The PDK used here is IHP SG13G2 with a modified .lib file: the timing, capacitance and power values were changed, while the .lef, .gds and wire RC files are unchanged. All results below are for the modified .lib, and differ from what the original PDK gives.

===== config.mk =====
export PLATFORM = ihp-sg13g2
export DESIGN_NAME = control_sequencer
export DESIGN_NICKNAME = d
export VERILOG_FILES = /design/src/rtl/control_sequencer_pkg.sv /design/src/rtl/control_rom.sv /design/src/rtl/control_sequencer.sv
export SDC_FILE = /design/constraint.sdc
export NUM_CORES = 1
export LEC_CHECK = 0
export BUFFER_PORTS_ARGS = -buffer_cell sg13g2_buf_2
export CORE_AREA = 18 18 81 84
export DETAILED_ROUTE_END_ITERATION = 16
export DIE_AREA = 0 0 99 102
export GPL_ROUTABILITY_DRIVEN = 0
export LIB_FILES = /design/modified/sg13g2_stdcell_typ_1p20V_25C.lib
export MAX_ROUTING_LAYER = Metal4
export PLACE_DENSITY = 0.58
export RECOVER_POWER = 50
export SYNTH_ARGS = -nofsm -noshare
export SYNTH_HDL_FRONTEND = slang
export SYNTH_SLANG_ARGS = --single-unit

===== constraint.sdc =====
create_clock -name clk -period 1.2 [get_ports clk]
set_input_delay 0.12 -clock clk [delete_from_list [all_inputs] [get_ports clk]]
set_output_delay 0.12 -clock clk [all_outputs]
set_load 0.01 [all_outputs]

===== src/rtl/control_sequencer_pkg.sv =====
// ============================================================================
// Module      : control_sequencer_pkg
// Description : Opcodes, control-word bit indices and last-step table shared
//               by the microcode ROM and the step sequencer.
// Revision    : 1.0 - initial release
// ============================================================================
`default_nettype none

package control_sequencer_pkg;

  typedef enum logic [3:0] {
    OP_NOP = 4'h0,
    OP_LDA = 4'h1,
    OP_ADD = 4'h2,
    OP_SUB = 4'h3,
    OP_STA = 4'h4,
    OP_LDI = 4'h5,
    OP_JMP = 4'h6,
    OP_JC  = 4'h7,
    OP_JZ  = 4'h8,
    OP_OUT = 4'hE,
    OP_HLT = 4'hF
  } opcode_e;

  localparam int unsigned c_ctrl_width = 17;

  localparam int unsigned c_bit_hlt = 16;
  localparam int unsigned c_bit_mi  = 15;
  localparam int unsigned c_bit_ri  = 14;
  localparam int unsigned c_bit_ro  = 13;
  localparam int unsigned c_bit_io  = 12;
  localparam int unsigned c_bit_ii  = 11;
  localparam int unsigned c_bit_ai  = 10;
  localparam int unsigned c_bit_ao  = 9;
  localparam int unsigned c_bit_bi  = 8;
  localparam int unsigned c_bit_bo  = 7;
  localparam int unsigned c_bit_eo  = 6;
  localparam int unsigned c_bit_su  = 5;
  localparam int unsigned c_bit_oi  = 4;
  localparam int unsigned c_bit_ce  = 3;
  localparam int unsigned c_bit_co  = 2;
  localparam int unsigned c_bit_j   = 1;
  localparam int unsigned c_bit_fi  = 0;

  // Indexed by opcode; entry 15 first. Length never depends on flags, so an
  // untaken conditional jump still burns its execute step.
  localparam logic [15:0][2:0] c_last_step_table = {
    3'd2,                               // 1111 HLT
    3'd2,                               // 1110 OUT
    3'd1, 3'd1, 3'd1, 3'd1, 3'd1,       // 1101..1001 undefined
    3'd2,                               // 1000 JZ
    3'd2,                               // 0111 JC
    3'd2,                               // 0110 JMP
    3'd2,                               // 0101 LDI
    3'd3,                               // 0100 STA
    3'd4,                               // 0011 SUB
    3'd4,                               // 0010 ADD
    3'd3,                               // 0001 LDA
    3'd1                                // 0000 NOP
  };

  function automatic logic [2:0] last_step(input logic [3:0] op);
    return c_last_step_table[op];
  endfunction

endpackage

`default_nettype wire


===== src/rtl/control_rom.sv =====
// ============================================================================
// Module      : control_rom
// Description : Combinational microcode decode: opcode, step and flags to the
//               17-bit control word.
// Revision    : 1.0 - initial release
// ============================================================================
`default_nettype none

module control_rom
  import control_sequencer_pkg::*;
#(
  parameter int STEP_BITS = 3
) (
  input  logic [3:0]              opcode,
  input  logic [STEP_BITS-1:0]    step,
  input  logic                    flag_c,
  input  logic                    flag_z,
  output logic [c_ctrl_width-1:0] ctrl
);

  localparam logic [STEP_BITS-1:0] c_s0 = STEP_BITS'(0);
  localparam logic [STEP_BITS-1:0] c_s1 = STEP_BITS'(1);
  localparam logic [STEP_BITS-1:0] c_s2 = STEP_BITS'(2);
  localparam logic [STEP_BITS-1:0] c_s3 = STEP_BITS'(3);
  localparam logic [STEP_BITS-1:0] c_s4 = STEP_BITS'(4);

  always_comb begin
    ctrl = '0;
    case (step)
      c_s0: begin
        ctrl[c_bit_co] = 1'b1;
        ctrl[c_bit_mi] = 1'b1;
      end
      c_s1: begin
        ctrl[c_bit_ro] = 1'b1;
        ctrl[c_bit_ii] = 1'b1;
        ctrl[c_bit_ce] = 1'b1;
      end
      c_s2: begin
        case (opcode)
          OP_LDA, OP_ADD, OP_SUB, OP_STA: begin
            ctrl[c_bit_io] = 1'b1;
            ctrl[c_bit_mi] = 1'b1;
          end
          OP_LDI: begin
            ctrl[c_bit_io] = 1'b1;
            ctrl[c_bit_ai] = 1'b1;
          end
          OP_JMP: begin
            ctrl[c_bit_io] = 1'b1;
            ctrl[c_bit_j]  = 1'b1;
          end
          OP_JC: begin
            ctrl[c_bit_io] = flag_c;
            ctrl[c_bit_j]  = flag_c;
          end
          OP_JZ: begin
            ctrl[c_bit_io] = flag_z;
            ctrl[c_bit_j]  = flag_z;
          end
          OP_OUT: begin
            ctrl[c_bit_ao] = 1'b1;
            ctrl[c_bit_oi] = 1'b1;
          end
          OP_HLT: ctrl[c_bit_hlt] = 1'b1;
          default: ;
        endcase
      end
      c_s3: begin
        case (opcode)
          OP_LDA: begin
            ctrl[c_bit_ro] = 1'b1;
            ctrl[c_bit_ai] = 1'b1;
          end
          OP_ADD, OP_SUB: begin
            ctrl[c_bit_ro] = 1'b1;
            ctrl[c_bit_bi] = 1'b1;
          end
          OP_STA: begin
            ctrl[c_bit_ao] = 1'b1;
            ctrl[c_bit_ri] = 1'b1;
          end
          default: ;
        endcase
      end
      c_s4: begin
        if (opcode == OP_ADD || opcode == OP_SUB) begin
          ctrl[c_bit_eo] = 1'b1;
          ctrl[c_bit_ai] = 1'b1;
          ctrl[c_bit_fi] = 1'b1;
          ctrl[c_bit_su] = (opcode == OP_SUB);
        end
      end
      default: ;
    endcase
  end

endmodule

`default_nettype wire


===== src/rtl/control_sequencer.sv =====
// ============================================================================
// Module      : control_sequencer
// Description : Microstep counter and flags register driving the control ROM.
// Revision    : 1.0 - initial release
// ============================================================================
`default_nettype none

module control_sequencer
  import control_sequencer_pkg::*;
#(
  parameter int STEP_BITS = 3
) (
  input  logic                 clk,
  input  logic                 rst,
  input  logic [3:0]           opcode,
  input  logic                 CY,
  input  logic                 Z,
  output logic                 HLT,
  output logic                 MI,
  output logic                 RI,
  output logic                 RO,
  output logic                 IO,
  output logic                 II,
  output logic                 AI,
  output logic                 AO,
  output logic                 BI,
  output logic                 BO,
  output logic                 EO,
  output logic                 SU,
  output logic                 OI,
  output logic                 CE,
  output logic                 CO,
  output logic                 J,
  output logic                 FI,
  output logic [STEP_BITS-1:0] step,
  output logic                 flag_c,
  output logic                 flag_z
);

  logic [STEP_BITS-1:0]    r_step;
  logic                    r_flag_c;
  logic                    r_flag_z;
  logic [c_ctrl_width-1:0] w_ctrl;
  logic [STEP_BITS-1:0]    w_last_step;

  control_rom #(
    .STEP_BITS (STEP_BITS)
  ) u_control_rom (
    .opcode (opcode),
    .step   (r_step),
    .flag_c (r_flag_c),
    .flag_z (r_flag_z),
    .ctrl   (w_ctrl)
  );

  assign w_last_step = STEP_BITS'(last_step(opcode));

  // HLT freezes the counter on its own step; only rst can move it again.
  always_ff @(posedge clk or posedge rst) begin
    if (rst) begin
      r_step   <= '0;
      r_flag_c <= 1'b0;
      r_flag_z <= 1'b0;
    end else begin
      if (!w_ctrl[c_bit_hlt]) begin
        if (r_step == w_last_step) r_step <= '0;
        else                       r_step <= r_step + STEP_BITS'(1);
      end
      if (w_ctrl[c_bit_fi]) begin
        r_flag_c <= CY;
        r_flag_z <= Z;
      end
    end
  end

  assign HLT    = w_ctrl[c_bit_hlt];
  assign MI     = w_ctrl[c_bit_mi];
  assign RI     = w_ctrl[c_bit_ri];
  assign RO     = w_ctrl[c_bit_ro];
  assign IO     = w_ctrl[c_bit_io];
  assign II     = w_ctrl[c_bit_ii];
  assign AI     = w_ctrl[c_bit_ai];
  assign AO     = w_ctrl[c_bit_ao];
  assign BI     = w_ctrl[c_bit_bi];
  assign BO     = w_ctrl[c_bit_bo];
  assign EO     = w_ctrl[c_bit_eo];
  assign SU     = w_ctrl[c_bit_su];
  assign OI     = w_ctrl[c_bit_oi];
  assign CE     = w_ctrl[c_bit_ce];
  assign CO     = w_ctrl[c_bit_co];
  assign J      = w_ctrl[c_bit_j];
  assign FI     = w_ctrl[c_bit_fi];
  assign step   = r_step;
  assign flag_c = r_flag_c;
  assign flag_z = r_flag_z;

endmodule

`default_nettype wire


===== ihp-sg13g2_excerpts/config.mk =====
# Excerpt of ihp-sg13g2/config.mk
# A value set with ?= is a default, which the design's own settings replace.
export DONT_USE_CELLS += \
sg13g2_lgcp_1 \
sg13g2_sighold \
sg13g2_slgcp_1 \
sg13g2_dfrbp_2
export MIN_ROUTING_LAYER    ?= Metal2
export MAX_ROUTING_LAYER    ?= Metal5

===== ihp-sg13g2_excerpts/tech.lef =====
# Excerpt of ihp-sg13g2/lef/sg13g2_tech.lef
LAYER Metal1
  TYPE ROUTING ;
  DIRECTION HORIZONTAL ;
  PITCH 0.42 ;
  WIDTH 0.16 ;
END Metal1
LAYER Metal2
  TYPE ROUTING ;
  DIRECTION VERTICAL ;
  PITCH 0.48 ;
  WIDTH 0.20 ;
END Metal2
LAYER Metal3
  TYPE ROUTING ;
  DIRECTION HORIZONTAL ;
  PITCH 0.42 ;
  WIDTH 0.20 ;
END Metal3
LAYER Metal4
  TYPE ROUTING ;
  DIRECTION VERTICAL ;
  PITCH 0.48 ;
  WIDTH 0.20 ;
END Metal4
LAYER Metal5
  TYPE ROUTING ;
  DIRECTION HORIZONTAL ;
  PITCH 0.42 ;
  WIDTH 0.20 ;
END Metal5
# Excerpt of ihp-sg13g2/lef/sg13g2_stdcell.lef
SITE CoreSite
  CLASS CORE ;
  SIZE 0.48 BY 3.78 ;
END CoreSite

===== ihp-sg13g2_excerpts/setRC.tcl =====
# Excerpt of ihp-sg13g2/setRC.tcl
# kohm/um and pF/um, for estimates until the routed wires are extracted.
set_layer_rc -layer Metal2 -resistance 2.53519E-03 -capacitance 1.69121E-04
set_layer_rc -layer Metal3 -resistance 1.54329E-03 -capacitance 1.82832E-04
set_layer_rc -layer Metal4 -resistance 6.31424E-04 -capacitance 1.66454E-04
set_layer_rc -layer Metal5 -resistance 6.84051E-04 -capacitance 8.57431E-05
set_wire_rc -signal -resistance 2.07259E-03 -capacitance 1.73072E-04
set_wire_rc -clock -resistance 2.48603E-03 -capacitance 1.44812E-04

===== ihp-sg13g2_excerpts/modified/cells.lib =====
/* modified .lib: these are not the original PDK's values */
/* Excerpt of the modified library that the flow read. Cells: for some kinds of gate, the type with
   the most total area after synthesis of the first run. Some cells of the worst setup path after
   synthesis of the first run are included. Some of that path's arcs have their delay table, with
   only the index points near the path's slews and loads. Where several tables fit an arc's edges,
   the slowest sets its delay; tables that set no delay on this path are left out. Further tables
   are examples, with their first few index points only. Everything else is left out. */
/* /design/modified/sg13g2_stdcell_typ_1p20V_25C.lib (modified) */
library (sg13g2_stdcell_typ_1p20V_25C) {
  delay_model : table_lookup;
  capacitive_load_unit (1,pf);
  leakage_power_unit : "1pW";
  time_unit : "1ns";
  voltage_unit : "1V";
  nom_voltage : 1.2;
  power_lut_template (POWER_7x7ds1) {
    variable_1 : input_transition_time;
    variable_2 : total_output_net_capacitance;
  }
  lu_table_template (TIMING_DELAY_7x7ds1) {
    variable_1 : input_net_transition;
    variable_2 : total_output_net_capacitance;
  }
  power_lut_template (passive_POWER_7x1ds1) {
    variable_1 : input_transition_time;
  }
  cell (sg13g2_a221oi_1) {
    area : 14.5152;
    cell_leakage_power : 137.335;
    pin (Y) {
      direction : "output";
      function : "!((A1*A2)+(B1*B2)+C1)";
      max_capacitance : 0.3;
      timing () {
        related_pin : "A2";
        timing_sense : negative_unate;
        timing_type : combinational;
        when : "(A1 * B1 * !B2 * !C1)";
        cell_rise (TIMING_DELAY_7x7ds1) {
          index_1 ("0.0186, 0.0966");
          index_2 ("0.001, 0.0234, 0.039");
          values ( \
            "0.180304, 0.483784, 0.692374", \
            "0.22631, 0.531701, 0.740605" \
          );
        }
      }
    }
    pin (A1) {
      direction : "input";
      capacitance : 0.00287755;
      rise_capacitance : 0.00285301;
      fall_capacitance : 0.00290209;
    }
    pin (A2) {
      direction : "input";
      capacitance : 0.0029124;
      rise_capacitance : 0.00295924;
      fall_capacitance : 0.00286556;
    }
    pin (B1) {
      direction : "input";
      capacitance : 0.00283679;
      rise_capacitance : 0.00282872;
      fall_capacitance : 0.00284486;
    }
    pin (B2) {
      direction : "input";
      capacitance : 0.00292997;
      rise_capacitance : 0.00299269;
      fall_capacitance : 0.00286726;
    }
    pin (C1) {
      direction : "input";
      capacitance : 0.00277022;
      rise_capacitance : 0.00284537;
      fall_capacitance : 0.00269508;
    }
  }
  cell (sg13g2_and2_1) {
    area : 9.072;
    cell_leakage_power : 227.056;
    pin (X) {
      direction : "output";
      function : "(A*B)";
      max_capacitance : 0.3;
      timing () {
        related_pin : "A";
        timing_sense : positive_unate;
        timing_type : combinational;
        cell_rise (TIMING_DELAY_7x7ds1) {
          index_1 ("0.0186, 0.0966, 0.174");
          index_2 ("0.001, 0.0234");
          values ( \
            "0.0921535, 0.187764", \
            "0.136897, 0.233861", \
            "0.166259, 0.264371" \
          );
        }
      }
    }
    pin (A) {
      direction : "input";
      capacitance : 0.00233916;
      rise_capacitance : 0.00234082;
      fall_capacitance : 0.00233748;
    }
    pin (B) {
      direction : "input";
      capacitance : 0.00233323;
      rise_capacitance : 0.00238234;
      fall_capacitance : 0.00228412;
    }
  }
  cell (sg13g2_buf_16) {
    area : 45.36;
    cell_leakage_power : 2272.04;
    pin (X) {
      direction : "output";
      function : "A";
      max_capacitance : 4.8;
    }
    pin (A) {
      direction : "input";
      capacitance : 0.0139809;
      rise_capacitance : 0.0142154;
      fall_capacitance : 0.0137465;
    }
  }
  cell (sg13g2_buf_4) {
    area : 14.5152;
    pin (X) {
      direction : "output";
      function : "A";
      max_capacitance : 1.2;
      timing () {
        related_pin : "A";
        timing_sense : positive_unate;
        timing_type : combinational;
        cell_rise (TIMING_DELAY_7x7ds1) {
          index_1 ("0.0186, 0.0966");
          index_2 ("0.001, 0.0936");
          values ( \
            "0.0942474, 0.194808", \
            "0.149707, 0.251841" \
          );
        }
      }
    }
    pin (A) {
      direction : "input";
      capacitance : 0.00303576;
      rise_capacitance : 0.00316454;
      fall_capacitance : 0.00290699;
    }
  }
  cell (sg13g2_dfrbpq_1) {
    area : 48.9888;
    cell_leakage_power : 878.088;
    pin (Q) {
      direction : "output";
      function : "IQ";
      max_capacitance : 0.3;
      timing () {
        related_pin : "CLK";
        timing_sense : non_unate;
        timing_type : rising_edge;
        cell_rise (TIMING_DELAY_7x7ds1) {
          index_1 ("0.0186, 0.0966");
          index_2 ("0.001, 0.0234, 0.039");
          values ( \
            "0.186011, 0.263652, 0.315198", \
            "0.230721, 0.309045, 0.360729" \
          );
        }
      }
    }
    pin (CLK) {
      direction : "input";
      capacitance : 0.00276968;
      rise_capacitance : 0.00296935;
      fall_capacitance : 0.00253673;
      internal_power () {
        rise_power (passive_POWER_7x1ds1) {
          index_1 ("0.0186, 0.0966, 0.174");
          values ( \
            "0.00994212, 0.00959445, 0.00961821" \
          );
        }
      }
    }
    pin (D) {
      direction : "input";
      capacitance : 0.00141962;
      rise_capacitance : 0.00140953;
      fall_capacitance : 0.00142972;
    }
    pin (RESET_B) {
      direction : "input";
      capacitance : 0.00508666;
      rise_capacitance : 0.00509659;
      fall_capacitance : 0.00507838;
    }
    ff (IQ,IQN) {
      clear : "RESET_B'";
      clocked_on : "CLK";
      next_state : "D";
    }
  }
  cell (sg13g2_inv_1) {
    area : 5.4432;
    cell_leakage_power : 78.754;
    pin (Y) {
      direction : "output";
      function : "!(A)";
      max_capacitance : 0.3;
      timing () {
        related_pin : "A";
        timing_sense : negative_unate;
        timing_type : combinational;
        cell_rise (TIMING_DELAY_7x7ds1) {
          index_1 ("0.0186, 0.0966");
          index_2 ("0.001, 0.0234");
          values ( \
            "0.0341374, 0.140929", \
            "0.0661234, 0.211449" \
          );
        }
      }
    }
    pin (A) {
      direction : "input";
      capacitance : 0.00275275;
      rise_capacitance : 0.00280243;
      fall_capacitance : 0.00270308;
    }
  }
  cell (sg13g2_mux2_1) {
    area : 18.144;
    cell_leakage_power : 374.435;
    pin (X) {
      direction : "output";
      function : "(!S*A0)+(S*A1)";
      max_capacitance : 0.3;
      timing () {
        related_pin : "A0";
        timing_sense : positive_unate;
        timing_type : combinational;
        cell_rise (TIMING_DELAY_7x7ds1) {
          index_1 ("0.0186, 0.0966");
          index_2 ("0.001, 0.0234, 0.039");
          values ( \
            "0.0800954, 0.151691, 0.196694", \
            "0.1161, 0.188033, 0.233133" \
          );
        }
      }
    }
    pin (A0) {
      direction : "input";
      capacitance : 0.00225225;
      rise_capacitance : 0.00228664;
      fall_capacitance : 0.00221784;
    }
    pin (A1) {
      direction : "input";
      capacitance : 0.00233653;
      rise_capacitance : 0.00237079;
      fall_capacitance : 0.00230228;
    }
    pin (S) {
      direction : "input";
      capacitance : 0.00409075;
      rise_capacitance : 0.00412824;
      fall_capacitance : 0.00405326;
    }
  }
  cell (sg13g2_nand2b_1) {
    area : 9.072;
    cell_leakage_power : 186.496;
    pin (Y) {
      direction : "output";
      function : "!(!A_N*B)";
      max_capacitance : 0.3;
      timing () {
        related_pin : "A_N";
        timing_sense : positive_unate;
        timing_type : combinational;
        cell_rise (TIMING_DELAY_7x7ds1) {
          index_1 ("0.0186, 0.0966, 0.174");
          index_2 ("0.001, 0.0234, 0.039");
          values ( \
            "0.0593825, 0.134022, 0.183636", \
            "0.0974029, 0.172693, 0.22252", \
            "0.121381, 0.19736, 0.247109" \
          );
        }
      }
    }
    pin (A_N) {
      direction : "input";
      capacitance : 0.00206281;
      rise_capacitance : 0.00209033;
      fall_capacitance : 0.00203528;
    }
    pin (B) {
      direction : "input";
      capacitance : 0.00278334;
      rise_capacitance : 0.00289221;
      fall_capacitance : 0.00267448;
    }
  }
  cell (sg13g2_nor2_1) {
    area : 7.2576;
    cell_leakage_power : 71.3142;
    pin (Y) {
      direction : "output";
      function : "!(A+B)";
      max_capacitance : 0.3;
      internal_power () {
        related_pin : "B";
        rise_power (POWER_7x7ds1) {
          index_1 ("0.0186, 0.0966, 0.174");
          index_2 ("0.001, 0.0234, 0.039");
          values ( \
            "0.00173909, 0.00206437, 0.00206633", \
            "0.00167415, 0.00186717, 0.00189482", \
            "0.00179412, 0.00184995, 0.00186477" \
          );
        }
      }
    }
    pin (A) {
      direction : "input";
      capacitance : 0.00273661;
      rise_capacitance : 0.00271096;
      fall_capacitance : 0.00276226;
    }
    pin (B) {
      direction : "input";
      capacitance : 0.00262715;
      rise_capacitance : 0.00269349;
      fall_capacitance : 0.00256081;
    }
  }
  cell (sg13g2_nor2b_1) {
    area : 9.072;
    pin (Y) {
      direction : "output";
      function : "!(A+!B_N)";
      max_capacitance : 0.3;
      timing () {
        related_pin : "A";
        timing_sense : negative_unate;
        timing_type : combinational;
        cell_fall (TIMING_DELAY_7x7ds1) {
          index_1 ("0.0186, 0.0966");
          index_2 ("0.001, 0.0234");
          values ( \
            "0.0290803, 0.0980376", \
            "0.0572953, 0.159318" \
          );
        }
      }
    }
    pin (A) {
      direction : "input";
      capacitance : 0.00263113;
      rise_capacitance : 0.00269764;
      fall_capacitance : 0.00256462;
    }
    pin (B_N) {
      direction : "input";
      capacitance : 0.00203934;
      rise_capacitance : 0.00206652;
      fall_capacitance : 0.00201217;
    }
  }
  cell (sg13g2_o21ai_1) {
    area : 9.072;
    cell_leakage_power : 149.435;
    pin (Y) {
      direction : "output";
      function : "!((A1+A2)*B1)";
      max_capacitance : 0.3;
      timing () {
        related_pin : "A1";
        timing_sense : negative_unate;
        timing_type : combinational;
        cell_fall (TIMING_DELAY_7x7ds1) {
          index_1 ("0.0966, 0.174, 0.3294, 0.6408");
          index_2 ("0.001, 0.0234");
          values ( \
            "0.123729, 0.298378", \
            "0.151907, 0.348644", \
            "0.188384, 0.430188", \
            "0.23253, 0.555094" \
          );
        }
      }
      internal_power () {
        related_pin : "B1";
        rise_power (POWER_7x7ds1) {
          index_1 ("0.0186, 0.0966");
          index_2 ("0.001, 0.0234, 0.039");
          values ( \
            "0.00150174, 0.00195714, 0.00195038", \
            "0.00136574, 0.00174785, 0.0017824" \
          );
        }
      }
    }
    pin (A1) {
      direction : "input";
      capacitance : 0.00370871;
      rise_capacitance : 0.0038106;
      fall_capacitance : 0.00360681;
    }
    pin (A2) {
      direction : "input";
      capacitance : 0.00367466;
      rise_capacitance : 0.00388029;
      fall_capacitance : 0.00346903;
    }
    pin (B1) {
      direction : "input";
      capacitance : 0.00353059;
      rise_capacitance : 0.00362958;
      fall_capacitance : 0.0034316;
    }
  }
  cell (sg13g2_or2_1) {
    area : 9.072;
    cell_leakage_power : 163.151;
    pin (X) {
      direction : "output";
      function : "(A+B)";
      max_capacitance : 0.3;
      timing () {
        related_pin : "A";
        timing_sense : positive_unate;
        timing_type : combinational;
        cell_rise (TIMING_DELAY_7x7ds1) {
          index_1 ("0.0186, 0.0966, 0.174");
          index_2 ("0.001, 0.0234");
          values ( \
            "0.0698947, 0.151703", \
            "0.115978, 0.198435", \
            "0.145696, 0.229231" \
          );
        }
      }
    }
    pin (A) {
      direction : "input";
      capacitance : 0.0025675;
      rise_capacitance : 0.00255767;
      fall_capacitance : 0.00257732;
    }
    pin (B) {
      direction : "input";
      capacitance : 0.002389;
      rise_capacitance : 0.00244292;
      fall_capacitance : 0.00233508;
    }
  }
  cell (sg13g2_tielo) {
    area : 7.2576;
    cell_leakage_power : 49.7493;
    pin (L_LO) {
      direction : "output";
      function : "0";
    }
  }
  cell (sg13g2_xor2_1) {
    area : 14.5152;
    cell_leakage_power : 214.388;
    pin (X) {
      direction : "output";
      function : "(A^B)";
      max_capacitance : 0.3;
      timing () {
        related_pin : "A";
        timing_sense : non_unate;
        timing_type : combinational;
        cell_rise (TIMING_DELAY_7x7ds1) {
          index_1 ("0.0186, 0.0966, 0.174");
          index_2 ("0.001, 0.0234");
          values ( \
            "0.0828039, 0.26884", \
            "0.123149, 0.315511", \
            "0.147838, 0.354798" \
          );
        }
      }
    }
    pin (A) {
      direction : "input";
      capacitance : 0.00528565;
      rise_capacitance : 0.00534856;
      fall_capacitance : 0.00522273;
    }
    pin (B) {
      direction : "input";
      capacitance : 0.00472476;
      rise_capacitance : 0.00479943;
      fall_capacitance : 0.00465009;
    }
  }
}

Results with the modified .lib:
# Yosys cells after proc, flatten, opt, wreduce, memory -nomap -nowiden
# Memory sizes are Yosys's and may differ from the RTL's.
# Index checks and enable logic that the tools add are counted.
# W data, S select, Z words.
[word_totals]
rom_bits = 48
mem_count = 1
mem_bits_rw = 0
reg_bits = 5
output_inout_bits = 22
latchBits = 0
[memory_table]
columns = ["name", "depth", "word_bits", "rd", "rd_ports_with_merged_regs", "write_ports", "line_no", "source"]
rows = [
  ["(name not given)", 16, 3, 1, 0, 0, "control_sequencer_pkg.sv:63", "return c_last_step_table[op];"],
]
[classes]
n_addsub = 1
n_bitwise = 0
reduce_logical = 6
order_cmp = 1
n_mux = 28
n_eq_ne = 15
multipliers = 0
div_mod_pow = 0
n_shift = 0
[ops]
columns = ["operator", "count"]
rows = [
  ["$mux W1", 18],
  ["$eq A4 B3 Y1 const B", 4],
  ["$eq A4 B4 Y1 const B", 3],
  ["$pmux W1 S3", 3],
  ["$eq A4 B2 Y1 const B", 2],
  ["$eq A3 B2 Y1 const B", 2],
  ["$mux W3", 2],
  ["$pmux W1 S2", 3],
  ["$reduce_or A6 Y1", 1],
  ["$lt A4 B5 Y1 const B", 1],
  ["$eq A4 B1 Y1 const B", 1],
  ["$mux W2", 2],
  ["$reduce_or A4 Y1", 1],
  ["$add A3 B1 Y3 const B", 1],
  ["$eq A3 B1 Y1 const B", 1],
  ["$eq A3 B3 Y1", 1],
  ["$eq A3 B3 Y1 const B", 1],
  ["$logic_not A3 Y1", 1],
  ["$reduce_or A3 Y1", 1],
  ["$reduce_or A2 Y1", 1],
  ["$logic_or A1 B1 Y1", 1],
]

# Longest topological paths before layout
# Gate-level depths: netlist of the first run.
[logic_depth]
ltp_word = 4
ltp_mapped = 6
mapped_depth_nobuf = 5

# Cells and area by module
# Synthesis of the first run repeated with hierarchy kept, for this count alone.
[unflattened]
hier_cells = 98
area_unflattened_um2 = 1277.2
[by_module_without_submodules]
columns = ["mod", "instances", "area_per_inst_um2", "cells_per_inst"]
rows = [
  ["control_rom", 1, 649.5, 55],
  ["control_sequencer", 1, 627.7, 43],
]

# Worst setup path before layout of the first run
# OpenSTA, ideal clock, no wires.
[synth_path]
path_kind = "flip-flop to flip-flop"
from = "register r_step[1] (netlist: step[1])"
to = "register r_step[1] (netlist: step[1])"
setup_slack_ns = -0.057
path_stages_with_launch = 7
period_less_slack_ns = 1.257
t_arrival_ns = 1.109
path_cell_list = "dfrbpq_1 buf_4 nor2b_1 a221oi_1 o21ai_1 nor3_1 nand2b_1"
[synth_via]
elab_chain_len = 2
word_cells_on_any_way = 5
classes_between = "add/sub: 1; eq/ne: 2; mux: 2"
[synth_rtl]
columns = ["element", "line_no", "source"]
rows = [
  ["from (decl)", "control_sequencer.sv:40", "logic [STEP_BITS-1:0] r_step;"],
  ["from (signal assigned)", "control_sequencer.sv:67", "else r_step <= r_step + STEP_BITS'(1);"],
  ["$add A3 B1 Y3, or another cell as far along", "control_sequencer.sv:67", ""],
  ["$mux W3 or $mux W1 (tied branches)", "control_sequencer.sv:66, control_rom.sv:29", ""],
]
# Several ways; a longest one is shown, not always the timed one.
# A chain may end at the register's enable or synchronous reset.

# Worst setup path in the final report of the first run
[layout_path]
from = "register r_step[1] (netlist: step[1])"
to = "register r_step[2] (netlist: step[2])"
# Same word-level chain as after synthesis.

# Cells and area after synthesis of the first run, for the excerpt's cell types
[synth_cells_by_type]
columns = ["cell", "count", "total_area_um2"]
rows = [
  ["dfrbpq_1", 5, 244.9],
  ["nor2_1", 9, 65.3],
  ["o21ai_1", 7, 63.5],
  ["and2_1", 6, 54.4],
  ["nand2b_1", 6, 54.4],
  ["buf_16", 1, 45.4],
  ["nor2b_1", 5, 45.4],
  ["buf_4", 3, 43.5],
  ["mux2_1", 2, 36.3],
  ["or2_1", 4, 36.3],
  ["inv_1", 6, 32.7],
  ["a221oi_1", 2, 29.0],
  ["xor2_1", 2, 29.0],
  ["tielo", 1, 7.3],
  ["types not in the excerpt (14)", 32, 335.6],
  ["total", 91, 1123.1],
]

# Cell delays on the worst setup path before layout of the first run
# OpenSTA, ideal clock, no wires.
[synth_path_start]
path_kind = "flip-flop to flip-flop"
launch_clock_arrival_ns = 0.0000
[synth_path_arcs]
columns = ["cell", "arc", "edges", "input_transition_ns", "load_pF", "cell_delay_ns"]
rows = [
  ["dfrbpq_1", "CLK->Q", "rise->rise", 0.0000, 0.0156, 0.2259],
  ["buf_4", "A->X", "rise->rise", 0.0872, 0.0287, 0.1735],
  ["nor2b_1", "A->Y", "rise->fall", 0.0635, 0.0029, 0.0526],
  ["a221oi_1", "A2->Y", "fall->rise", 0.0339, 0.0038, 0.2274],
  ["o21ai_1", "A1->Y", "rise->fall", 0.1802, 0.0062, 0.1990],
  ["nor3_1", "C->Y", "fall->rise", 0.1238, 0.0021, 0.1276],
  ["nand2b_1", "A_N->Y", "rise->rise", 0.1105, 0.0014, 0.1031],
]
[synth_capture]
t_arrival_ns = 1.1092
t_required_ns = 1.0522
setup_slack_ns = -0.0570

Results with the modified .lib:
==> results of run 1 <==
[layout make-up]
cell class,instances,area [um2]
fill,251,2188
multi-input combinational,68,734.8
inverter,6,36.29
tie,1,7.258
sequential,5,248.6
timing repair buffer,82,753.0
clock buffer,4,41.73
[path summary, 6_finish.rpt]
kind / end / slack (ns)
max in group asynchronous: flag_c$_DFFE_PP0P_ / 0.78
worst max-delay path: step[2]$_DFFE_PP0N_ / -0.18
worst min-delay path: flag_z$_DFFE_PP0P_ / 0.15
min in group asynchronous: step[1]$_DFFE_PP0N_ / 0.39
worst min register to register: flag_z$_DFFE_PP0P_ / 0.39
worst max register to register: step[2]$_DFFE_PP0N_ / -0.18
[sequential cells by signal (all words and copies together) (netlist names)]
| register | count |
|---|---|
| flag_c | 1 |
| flag_z | 1 |
| step | 3 |
[worst max-delay path: stages, from the launching register on]
cell and delay, ns:
dfrbpq_2 0.23, buf_2 0.12, nor2b_1 0.11, a221oi_1 0.23
o21ai_1 0.24, buf_1 0.15, o21ai_1 0.14
[power breakdown]
part / switching (mW) / internal [mW]
Clock: 0.0387 / 0.0628
Combinational: 0.346 / 0.319
Sequential: 0.0481 / 0.307
Total: 0.433 / 0.689
[cells by family (layout without fill, tap and decap cells)]
group,after synthesis,after routing,share of synthesized area (%)
flip-flops,5,5,21.81
buffers and inverters,17,92,15.83
XOR/XNOR,3,3,3.877
other,1,1,0.6462
AND/OR/NAND/NOR,51,51,43.78
AO/OA/AOI/OAI,12,12,10.82
multiplexers,2,2,3.231
[routing by layer]
metal	vias up	track usage (%)	share of wire, %
Metal1	457	-	-
Metal2	360	12.60	61
Metal3	24	5.834	36
Metal4	0	0	2.6
Metal5	-	-	0
[metrics by stage]
stage	hold slack, ns	utilization [%]	setup TNS (ns)
3_5_place_dp	0.3453	38.73	-0.4907
6_report	0.1499	45.43	-1.693
2_1_floorplan	0.2617	-	-0.003347
3_3_place_gp	0.3421	38.73	-0.3520
5_1_grt	0.1450	45.43	-3.348
4_1_cts	0.1520	44.12	-1.534
[placed cells by master, fill, tap and decap left out, types with 2 or more instances in the layout]
| cell | count |
|---|---|
| dfrbpq_1 | 3 |
| nand2_1 | 2 |
| and2_1 | 5 |
| xor2_1 | 2 |
| nor4_2 | 2 |
| and4_1 | 2 |
| nor2_2 | 2 |
| nor2_1 | 7 |
| mux2_1 | 2 |
| inv_2 | 2 |
| a21oi_1 | 2 |
| buf_4 | 3 |
| nor3_2 | 3 |
| a221oi_1 | 2 |
| buf_1 | 41 |
| nand4_1 | 2 |
| inv_1 | 4 |
| nand2b_1 | 6 |
| nor2b_1 | 5 |
| or2_1 | 4 |
| buf_8 | 5 |
| dfrbpq_2 | 2 |
| o21ai_1 | 7 |
| nand3b_1 | 4 |
| nor3_1 | 3 |
| buf_2 | 37 |
[what timing repair did]
action                                 4_1_cts  5_1_grt
pin swaps                                   11        2
endpoints found under the hold margin        0        0
gates cloned                                 0        0
setup buffers                               12        3
resized for setup                           14        5
setup endpoints to repair                   15       21
==> impl_results.md, run 1 <==
* Metal2 WL at 1973 um
* Antenna violations before repair at 0
* CTS H-Tree Depth at 1
* Cell area power density at 615.8 mW/mm2
* Max-slew violations at 0
* Yosys warning total at 1
* Num CTS Buffers at 3
* DR WL/cell at 19.51 um
* Critical Path Start: step[1]$_DFFE_PP0N_
* Antenna-violating nets left at 0
* Top-count cell post-synth: nor2_1
* Clk buf depth at 2
* DRT Pass-1 Iters at 4
* Area grow syn2layout at 62.20%
* Wire length on Metal3 at 1179 um
* Hpwl dp at 2575 um
* Fin area at 0.001822 mm2
* Run status: finished with violations
* Final worst slack at -0.1788 ns
* Synth Register Bits at 5
* First-pass GRT wire length at 5155 um
* Cell area after synthesis at 0.001123 mm2
* Final setup fails at 18
* Post-Place Cell Area at 0.001553 mm2
* Mean Syn Cell Area at 12.34 um2
* Post-Synthesis Cells at 91
* Largest area contributor in the netlist: dfrbpq_1
* Pin count of the biggest net entering global routing at 9
* RR Startpoint: step[1]$_DFFE_PP0N_
* Ys flop type: dfrbpq_1
* Vias per std cell at 5.066
* Initial core utilization at 28.01%
* Pwr Total at 1.122 mW
* Metal4 WL post-DR at 85 um
* Num tapcells at 0
* Synth cell types at 28
* Violated checks: negative setup slack
* Max-fanout violation count at 0
* CTS Sinks at 5
* Relative slew margins at 90.75%
* Post-synth net total at 99
* DIE AREA at 0.01010 mm2
* CP Max Fanout at 4
* Hold depth at 2
* Port buffer count at 28
* Final Non-Filler Cells at 166
* Die Y at 102 um
* Max VDD drop at 0.003740 V
* Clk Latency, worst-skew pair at 0.19 ns
* Fin nets at 175
* Slew at the pin closest to its max-slew limit at 0.2320 ns
* Yosys top cell area share at 21.81%
* DRC Markers at 0
* Die span in x at 99 um
* Vias in the first global route at 846
* Startpoint class of the critical path: flop
* Post-synth top cells: nor2_1 (9), o21ai_1 (7)
* CP Class: reg2reg
* Hold WC Path Type: in2reg
* Max-cap viol count at 0
* Via Count at 841
* Skew final at 0.002046 ns
* Starting DRC count in detailed routing at 86
* RSZ-0062 raised after global routing: true
* WL final at 3238 um
* Leakage power at 146.1 nW
* Sequential-to-total area share from yosys stat at 21.81%
* Setup WS pre-CTS at -0.1531 ns
* CTS tree: built
* Worst-path clk slew at 0.05 ns
* Required time worst endpoint at 1.23 ns
* Total I/O pin count at 30
* Period utilisation layout at 114.9%
* Hold-fix buffers at CTS at 0
* Reg2reg path depth at 6
* Hold Violations, Final at 0
* Fin crit period at 1.379 ns
* CTS root buf: buf_2
* Max Clock Freq at 725.3 MHz
* CORE AREA at 0.004010 mm2
* Hold_sp: Z
* CP Capture Type: flop
* GRT Total Usage at 6.120%
* Share of layout cells above drive strength 1 at 34.94%
* # rows at 17
* Critical path arrival at 1.41 ns
* Diode count at 0
* Placed cell count at 148
* Total grt overflow at 0
* Dominant cells by area after synthesis: dfrbpq_1 (22%), nor2_1 (5.8%), o21ai_1 (5.7%), and2_1 (4.8%), nand2b_1 (4.8%)
Power figures use the tool's default switching activity.
==> inputs of run 2 (changes only) <==
- PLACE_DENSITY: 0.58 -> 0.62
- SYNTH_HIERARCHICAL: not set -> 1
Results with the modified .lib:
==> impl_results.md, run 2 <==
* Run status: finished with violations
* Violated checks: negative setup slack
* Die span in x at 99 um
* Max VDD drop at 0.007987 V
* Final worst slack at -0.2420 ns
* Initial core utilization at 31.86%
* Crit path max-delay family: simple AND/OR/NAND/NOR gates
* Die Y at 102 um
* Hold WS at 0.1527 ns
* XOR/XNOR Fraction of Synth Area at 4.546%
* Antenna-violating nets left at 0
* Compound-Gate Fraction of Synth Area at 18.46%
* Max-slew violations at 0
* GRT Total Usage at 6.551%
* Placed cell count at 153
* Cell area after synthesis at 0.001277 mm2
* Area grow syn2layout at 48.44%
* Critical path arrival at 1.47 ns
* Mean Syn Cell Area at 13.03 um2
* Synth cell types at 33
* Simple-Gate Fraction of Synth Area at 36.94%
* Final setup fails at 16
* Hold WC Path Type: in2reg
* Critical Path Most Common Cell: a21oi_2
* CTS tree: built
* WP buf/inv at 1
* Skew final at 0.001680 ns
* Port buffer count at 28
* Total I/O pin count at 30
* CP Max Fanout at 4
* Most common cell after layout, fill and taps aside: buf_2
* Num CTS Buffers at 3
* Diode count at 0
* Post-route core utilization at 47.29%
* Fin area at 0.001896 mm2
* Relative slew margins at 87.70%
* Setup_tns at -2.268 ns
* DIE AREA at 0.01010 mm2
* Vias in the first global route at 876
* Metal4 Usage GRT at 0%
* Total grt overflow at 0
* Cell area power density at 644.7 mW/mm2
* Metal3 usage at 6.206%
* Most frequent cells in the layout: buf_2 (39), buf_1 (28), inv_1 (8)
* Critical path cell sequence: nand2b_2 -> or2_1 -> nor3_2 -> a21oi_2 -> o21ai_1 -> a221oi_1 -> buf_2 -> a21oi_2
* GR Util Metal2 at 13.54%
* Post-Place Cell Area at 0.001642 mm2
* Mux share of post-synthesis cell area at 2.841%
* Max-fanout violation count at 0
* Max Clock Freq at 693.5 MHz
* Vias per std cell at 5.247
* First-pass GRT wire length at 5472 um
* Worst-path clk slew at 0.05 ns
* Hold Violations, Final at 0
* Starting DRC count in detailed routing at 100
* DRC Markers at 0
* Clk Latency, worst-skew pair at 0.19 ns
* CTS H-Tree Depth at 1
* Clk buf depth at 2
* DR WL/cell at 20.24 um
* CORE AREA at 0.004010 mm2
* Post-Synthesis Cells at 98
* # rows at 17
* FILL cells at 263
* Required time worst endpoint at 1.23 ns
* Setup WS pre-CTS at -0.2280 ns
* Max-cap viol count at 0
* Main combinational cell family by area after synthesis: simple AND/OR/NAND/NOR gates
* Slew at the pin closest to its max-slew limit at 0.3084 ns
* DRT Pass-1 Iters at 4
* Post-synth top cells: a21oi_1 (9), inv_1 (8), nor2b_1 (7)
* Max reg flops at 3
* Fin crit period at 1.442 ns
* Hpwl dp at 2638 um
* Period utilisation layout at 120.2%
* Final Non-Filler Cells at 166
* CP Capture Type: flop
* Antenna violations before repair at 0
* Synth Register Bits at 5
* Hold-fix buffers at CTS at 0
* Ys flop type: dfrbpq_1
* CTS Sinks at 5
* Via Count at 871
* Pwr Total at 1.222 mW
* CTS root buf: buf_2
* CP max-delay cell: dfrbpq_2
* Yosys top cell area share at 19.18%
* CP peak stage delay at 0.22 ns
* Sequential-to-total area share from yosys stat at 19.18%
* Leakage power at 138.9 nW
* WL final at 3360 um
* Dominant cells by area after synthesis: dfrbpq_1 (19%), buf_8 (7.4%), a21oi_1 (6.4%), nor4_2 (5.1%), nor2b_1 (5.0%)
* CP Class: reg2reg
* Yosys warning total at 4
* Num tapcells at 0
* Top-count cell post-synth: a21oi_1
* Startpoint class of the critical path: flop
* Share of layout cells above drive strength 1 at 41.57%
* Post-synth net total at 106
* Pin count of the biggest net entering global routing at 9
* GR peak layer: Metal2
* Largest area contributor in the netlist: dfrbpq_1
* Fin nets at 175
* RSZ-0062 raised after global routing: true
run 2: cell count changes after synthesis, moves of 4 or more:
cell | before | now
a21oi_1 | 2 | 9
nor2_1 | 9 | 5
and2_1 | 6 | 2
buf_8 | 0 | 4
run 2: logic make-up after synthesis:
logic type | after synthesis
buffers and inverters | 18
xor gates and xnor gates | 4
and+or+nand+nor | 45
DFF | 5
muxes | 2
other | 1
AOI/OAI and AO/OA | 23
run 2: what timing repair did:
action | 4_1_cts | 5_1_grt
setup buffers | 5 | 9
resized for setup | 13 | 17
pin swaps | 7 | 11
setup endpoints to repair | 18 | 20
run 2: per-layer routing:
| metal | vias to the layer above | share of wire (%) | routed length, um |
|---|---|---|---|
| Metal5 | - | 0 | 0 |
| Metal4 | 0 | 3.6 | 121 |
| Metal3 | 22 | 39 | 1307 |
| Metal2 | 377 | 57 | 1931 |
| Metal1 | 472 | - | - |
run 2: worst paths after layout:
kind | start | endpoint | slack (ns) | depth (start not counted)
max in group asynchronous | rst | step[2]$_DFFE_PP0N_ | 0.79 | 2
setup / recovery | step[2]$_DFFE_PP0N_ | step[1]$_DFFE_PP0N_ | -0.24 | 8
setup reg to reg | step[2]$_DFFE_PP0N_ | step[1]$_DFFE_PP0N_ | -0.24 | 8
hold reg to reg | flag_z$_DFFE_PP0P_ | flag_z$_DFFE_PP0P_ | 0.38 | 1
min in group asynchronous | rst | flag_z$_DFFE_PP0P_ | 0.38 | 2
hold / removal | CY | flag_c$_DFFE_PP0P_ | 0.15 | 2
run 2: cell type report:
class / count / area [um2] / share of cell area [%]
repair buffers: 72 / 682.2 / 35.98
inverters: 10 / 61.69 / 3.254
tie cells: 1 / 7.258 / 0.3828
multi-input cells: 74 / 852.8 / 44.98
clock buffers: 4 / 41.73 / 2.201
flip-flops and latches: 5 / 250.4 / 13.21
run 2: where the power goes:
part           switching, mW  internal [mW]
clock network         0.0377         0.0628
logic                  0.397          0.358
registers             0.0501          0.316
run 2: worst register-to-register path, stage delays in order, from the launching register on:
cell and delay (ns):
dfrbpq_2 0.22, nand2b_2 0.11, or2_1 0.15, nor3_2 0.22, a21oi_2 0.10, o21ai_1 0.11
a221oi_1 0.10, buf_2 0.18, a21oi_2 0.09
==> inputs of run 3 (changes only) <==
- CTS_BUF_LIST: not set -> sg13g2_buf_16
- RECOVER_POWER: 50 -> 25
Results with the modified .lib:
==> impl_results.md, run 3 (synthesis gave the netlist of run 2 again) <==
* Combinational fraction of design power at 49.6%
* Max-slew violations at 0
* CP Class: reg2reg
* CP Capture Type: flop
* FILL cells at 249
* Max reg flops at 3
* Worst reg2reg setup slack at -0.29 ns
* RSZ-0062 raised after global routing: true
* Max-fanout violation count at 0
* # rows at 17
* Relative slew margins at 87.66%
* Vias per std cell at 5.354
* Violated checks: negative setup slack
* Initial core utilization at 31.86%
* Period utilisation layout at 123.8%
* Startpoint class of the critical path: flop
* Vias in the first global route at 879
* Fin crit period at 1.486 ns
* Slew at the pin closest to its max-slew limit at 0.3095 ns
* GRT Total Usage at 6.652%
* Max VDD drop at 0.008606 V
* Num tapcells at 0
* CTS Sinks at 5
* Clk Latency, worst-skew pair at 0.16 ns
* Max Clock Freq at 672.9 MHz
* Die span in x at 99 um
* Leakage power at 141.2 nW
* Clk buf depth at 2
* Port buffer count at 28
* Hpwl dp at 2638 um
* Total grt overflow at 0
* Register share of total power at 25.5%
* Num CTS Buffers at 3
* Worst-path clk slew at 0.02 ns
* Run status: finished with violations
* Switching Fraction at 35.33%
* DIE AREA at 0.01010 mm2
* CTS tree: built
* Int Power at 0.9357 mW
* Max-cap viol count at 0
* Via Count at 878
* Skew final at 0.0002401 ns
* Critical path arrival at 1.49 ns
* Starting DRC count in detailed routing at 116
* Final worst slack at -0.2862 ns
* Pin count of the biggest net entering global routing at 9
* Required time worst endpoint at 1.20 ns
* Most frequent cells in the layout: buf_2 (35), buf_1 (27), inv_1 (9)
* Antenna violations before repair at 0
* Die Y at 102 um
* Diode count at 0
* CORE AREA at 0.004010 mm2
* DRC Markers at 0
* Cell area power density at 732.4 mW/mm2
* Setup WS pre-CTS at -0.2280 ns
* Psw at 0.5112 mW
* DRT Pass-1 Iters at 4
* First-pass GRT wire length at 5508 um
* Setup_tns at -2.436 ns
* Final setup fails at 14
* Antenna-violating nets left at 0
* CTS H-Tree Depth at 1
* Share of layout cells above drive strength 1 at 40.24%
* Hold Violations, Final at 0
* Fin nets at 173
* Hold WC Path Type: in2reg
* Clk pwr share at 24.8%
* Total I/O pin count at 30
* Most common cell after layout, fill and taps aside: buf_2
* DR WL/cell at 20.84 um
* CP Max Fanout at 4
* CTS root buf: buf_16
* Area grow syn2layout at 54.69%
* WL final at 3417 um
-- run 3: cell count changes in the layout (fill, tap and decap cells not counted) --
cell     delta
buf_4       -1
inv_1       +1
buf_1       -1
nor2b_1     +1
buf_16      +3
buf_2       -4
nor2b_2     -1
-- run 3: worst paths after layout --
path                                          start  cells after the start             endpoint
worst max-delay path            step[2]$_DFFE_PP0N_                      8  step[0]$_DFFE_PP0N_
worst min-delay path                             CY                      2   flag_c$_DFFE_PP0P_
worst max register to register  step[2]$_DFFE_PP0N_                      8  step[0]$_DFFE_PP0N_
worst min register to register   flag_z$_DFFE_PP0P_                      1   flag_z$_DFFE_PP0P_
max in group asynchronous                       rst                      2   flag_c$_DFFE_PP0P_
min in group asynchronous                       rst                      2  step[0]$_DFFE_PP0N_
-- run 3: per-layer routing --
metal   part of all wire [%]  GRT usage [%]  routed length, um
Metal2                    58          13.35               1994
Metal3                    38          6.615               1298
Metal4                   3.6              0                124
Metal5                     0              -                  0
-- run 3: worst max-delay path, cell delays in order (launching register included) --
cell      delay (ns)
dfrbpq_2        0.21
nand2b_2        0.11
or2_1           0.16
nor3_2          0.25
a21oi_2         0.10
o21ai_1         0.11
a221oi_1        0.10
buf_2           0.18
a21oi_2         0.11
-- run 3: timing repair --
| action | in CTS | in global routing |
|---|---|---|
| setup buffers | 6 | 6 |
| endpoints found under the setup margin | 18 | 18 |
| hold buffers | 0 | 0 |
| resized for setup | 12 | 17 |
| pin swaps | 7 | 13 |
-- run 3: metrics by stage --
stage | cells | hold WS [ns] | instance area (um2) | total power [mW] | utilization [%]
detailed placement | 153 | 0.3470 | 1642 | 0.9721 | 40.95
global route | 164 | 0.1903 | 1976 | 1.551 | 49.28
CTS | 161 | 0.1839 | 1872 | 1.381 | 46.70
global placement | 153 | 0.3427 | 1642 | 0.9576 | 40.95
floorplan | 98 | 0.2617 | 1290 | 0.7425 | -
finish | 164 | 0.1921 | 1976 | 1.447 | 49.28
-- run 3: area by class of cell --
class                      instances  area (um2)  area share [%]
sequential                         5       250.4           12.67
tie                                1       7.258          0.3673
timing repair buffer              70       665.9           33.70
clock buffer                       3       136.1           6.887
inverter                          10       61.69           3.122
clock inverter                     1       5.443          0.2755
multi-input combinational         74       849.1           42.98
-- run 3: power groups by stage --
stage	Sequential, mW	Clock [mW]	Combinational (mW)
floorplan	0.401	0	0.341
global placement	0.373	0	0.585
detailed placement	0.373	0	0.599
CTS	0.369	0.363	0.648
global route	0.379	0.375	0.797
finish	0.369	0.360	0.718
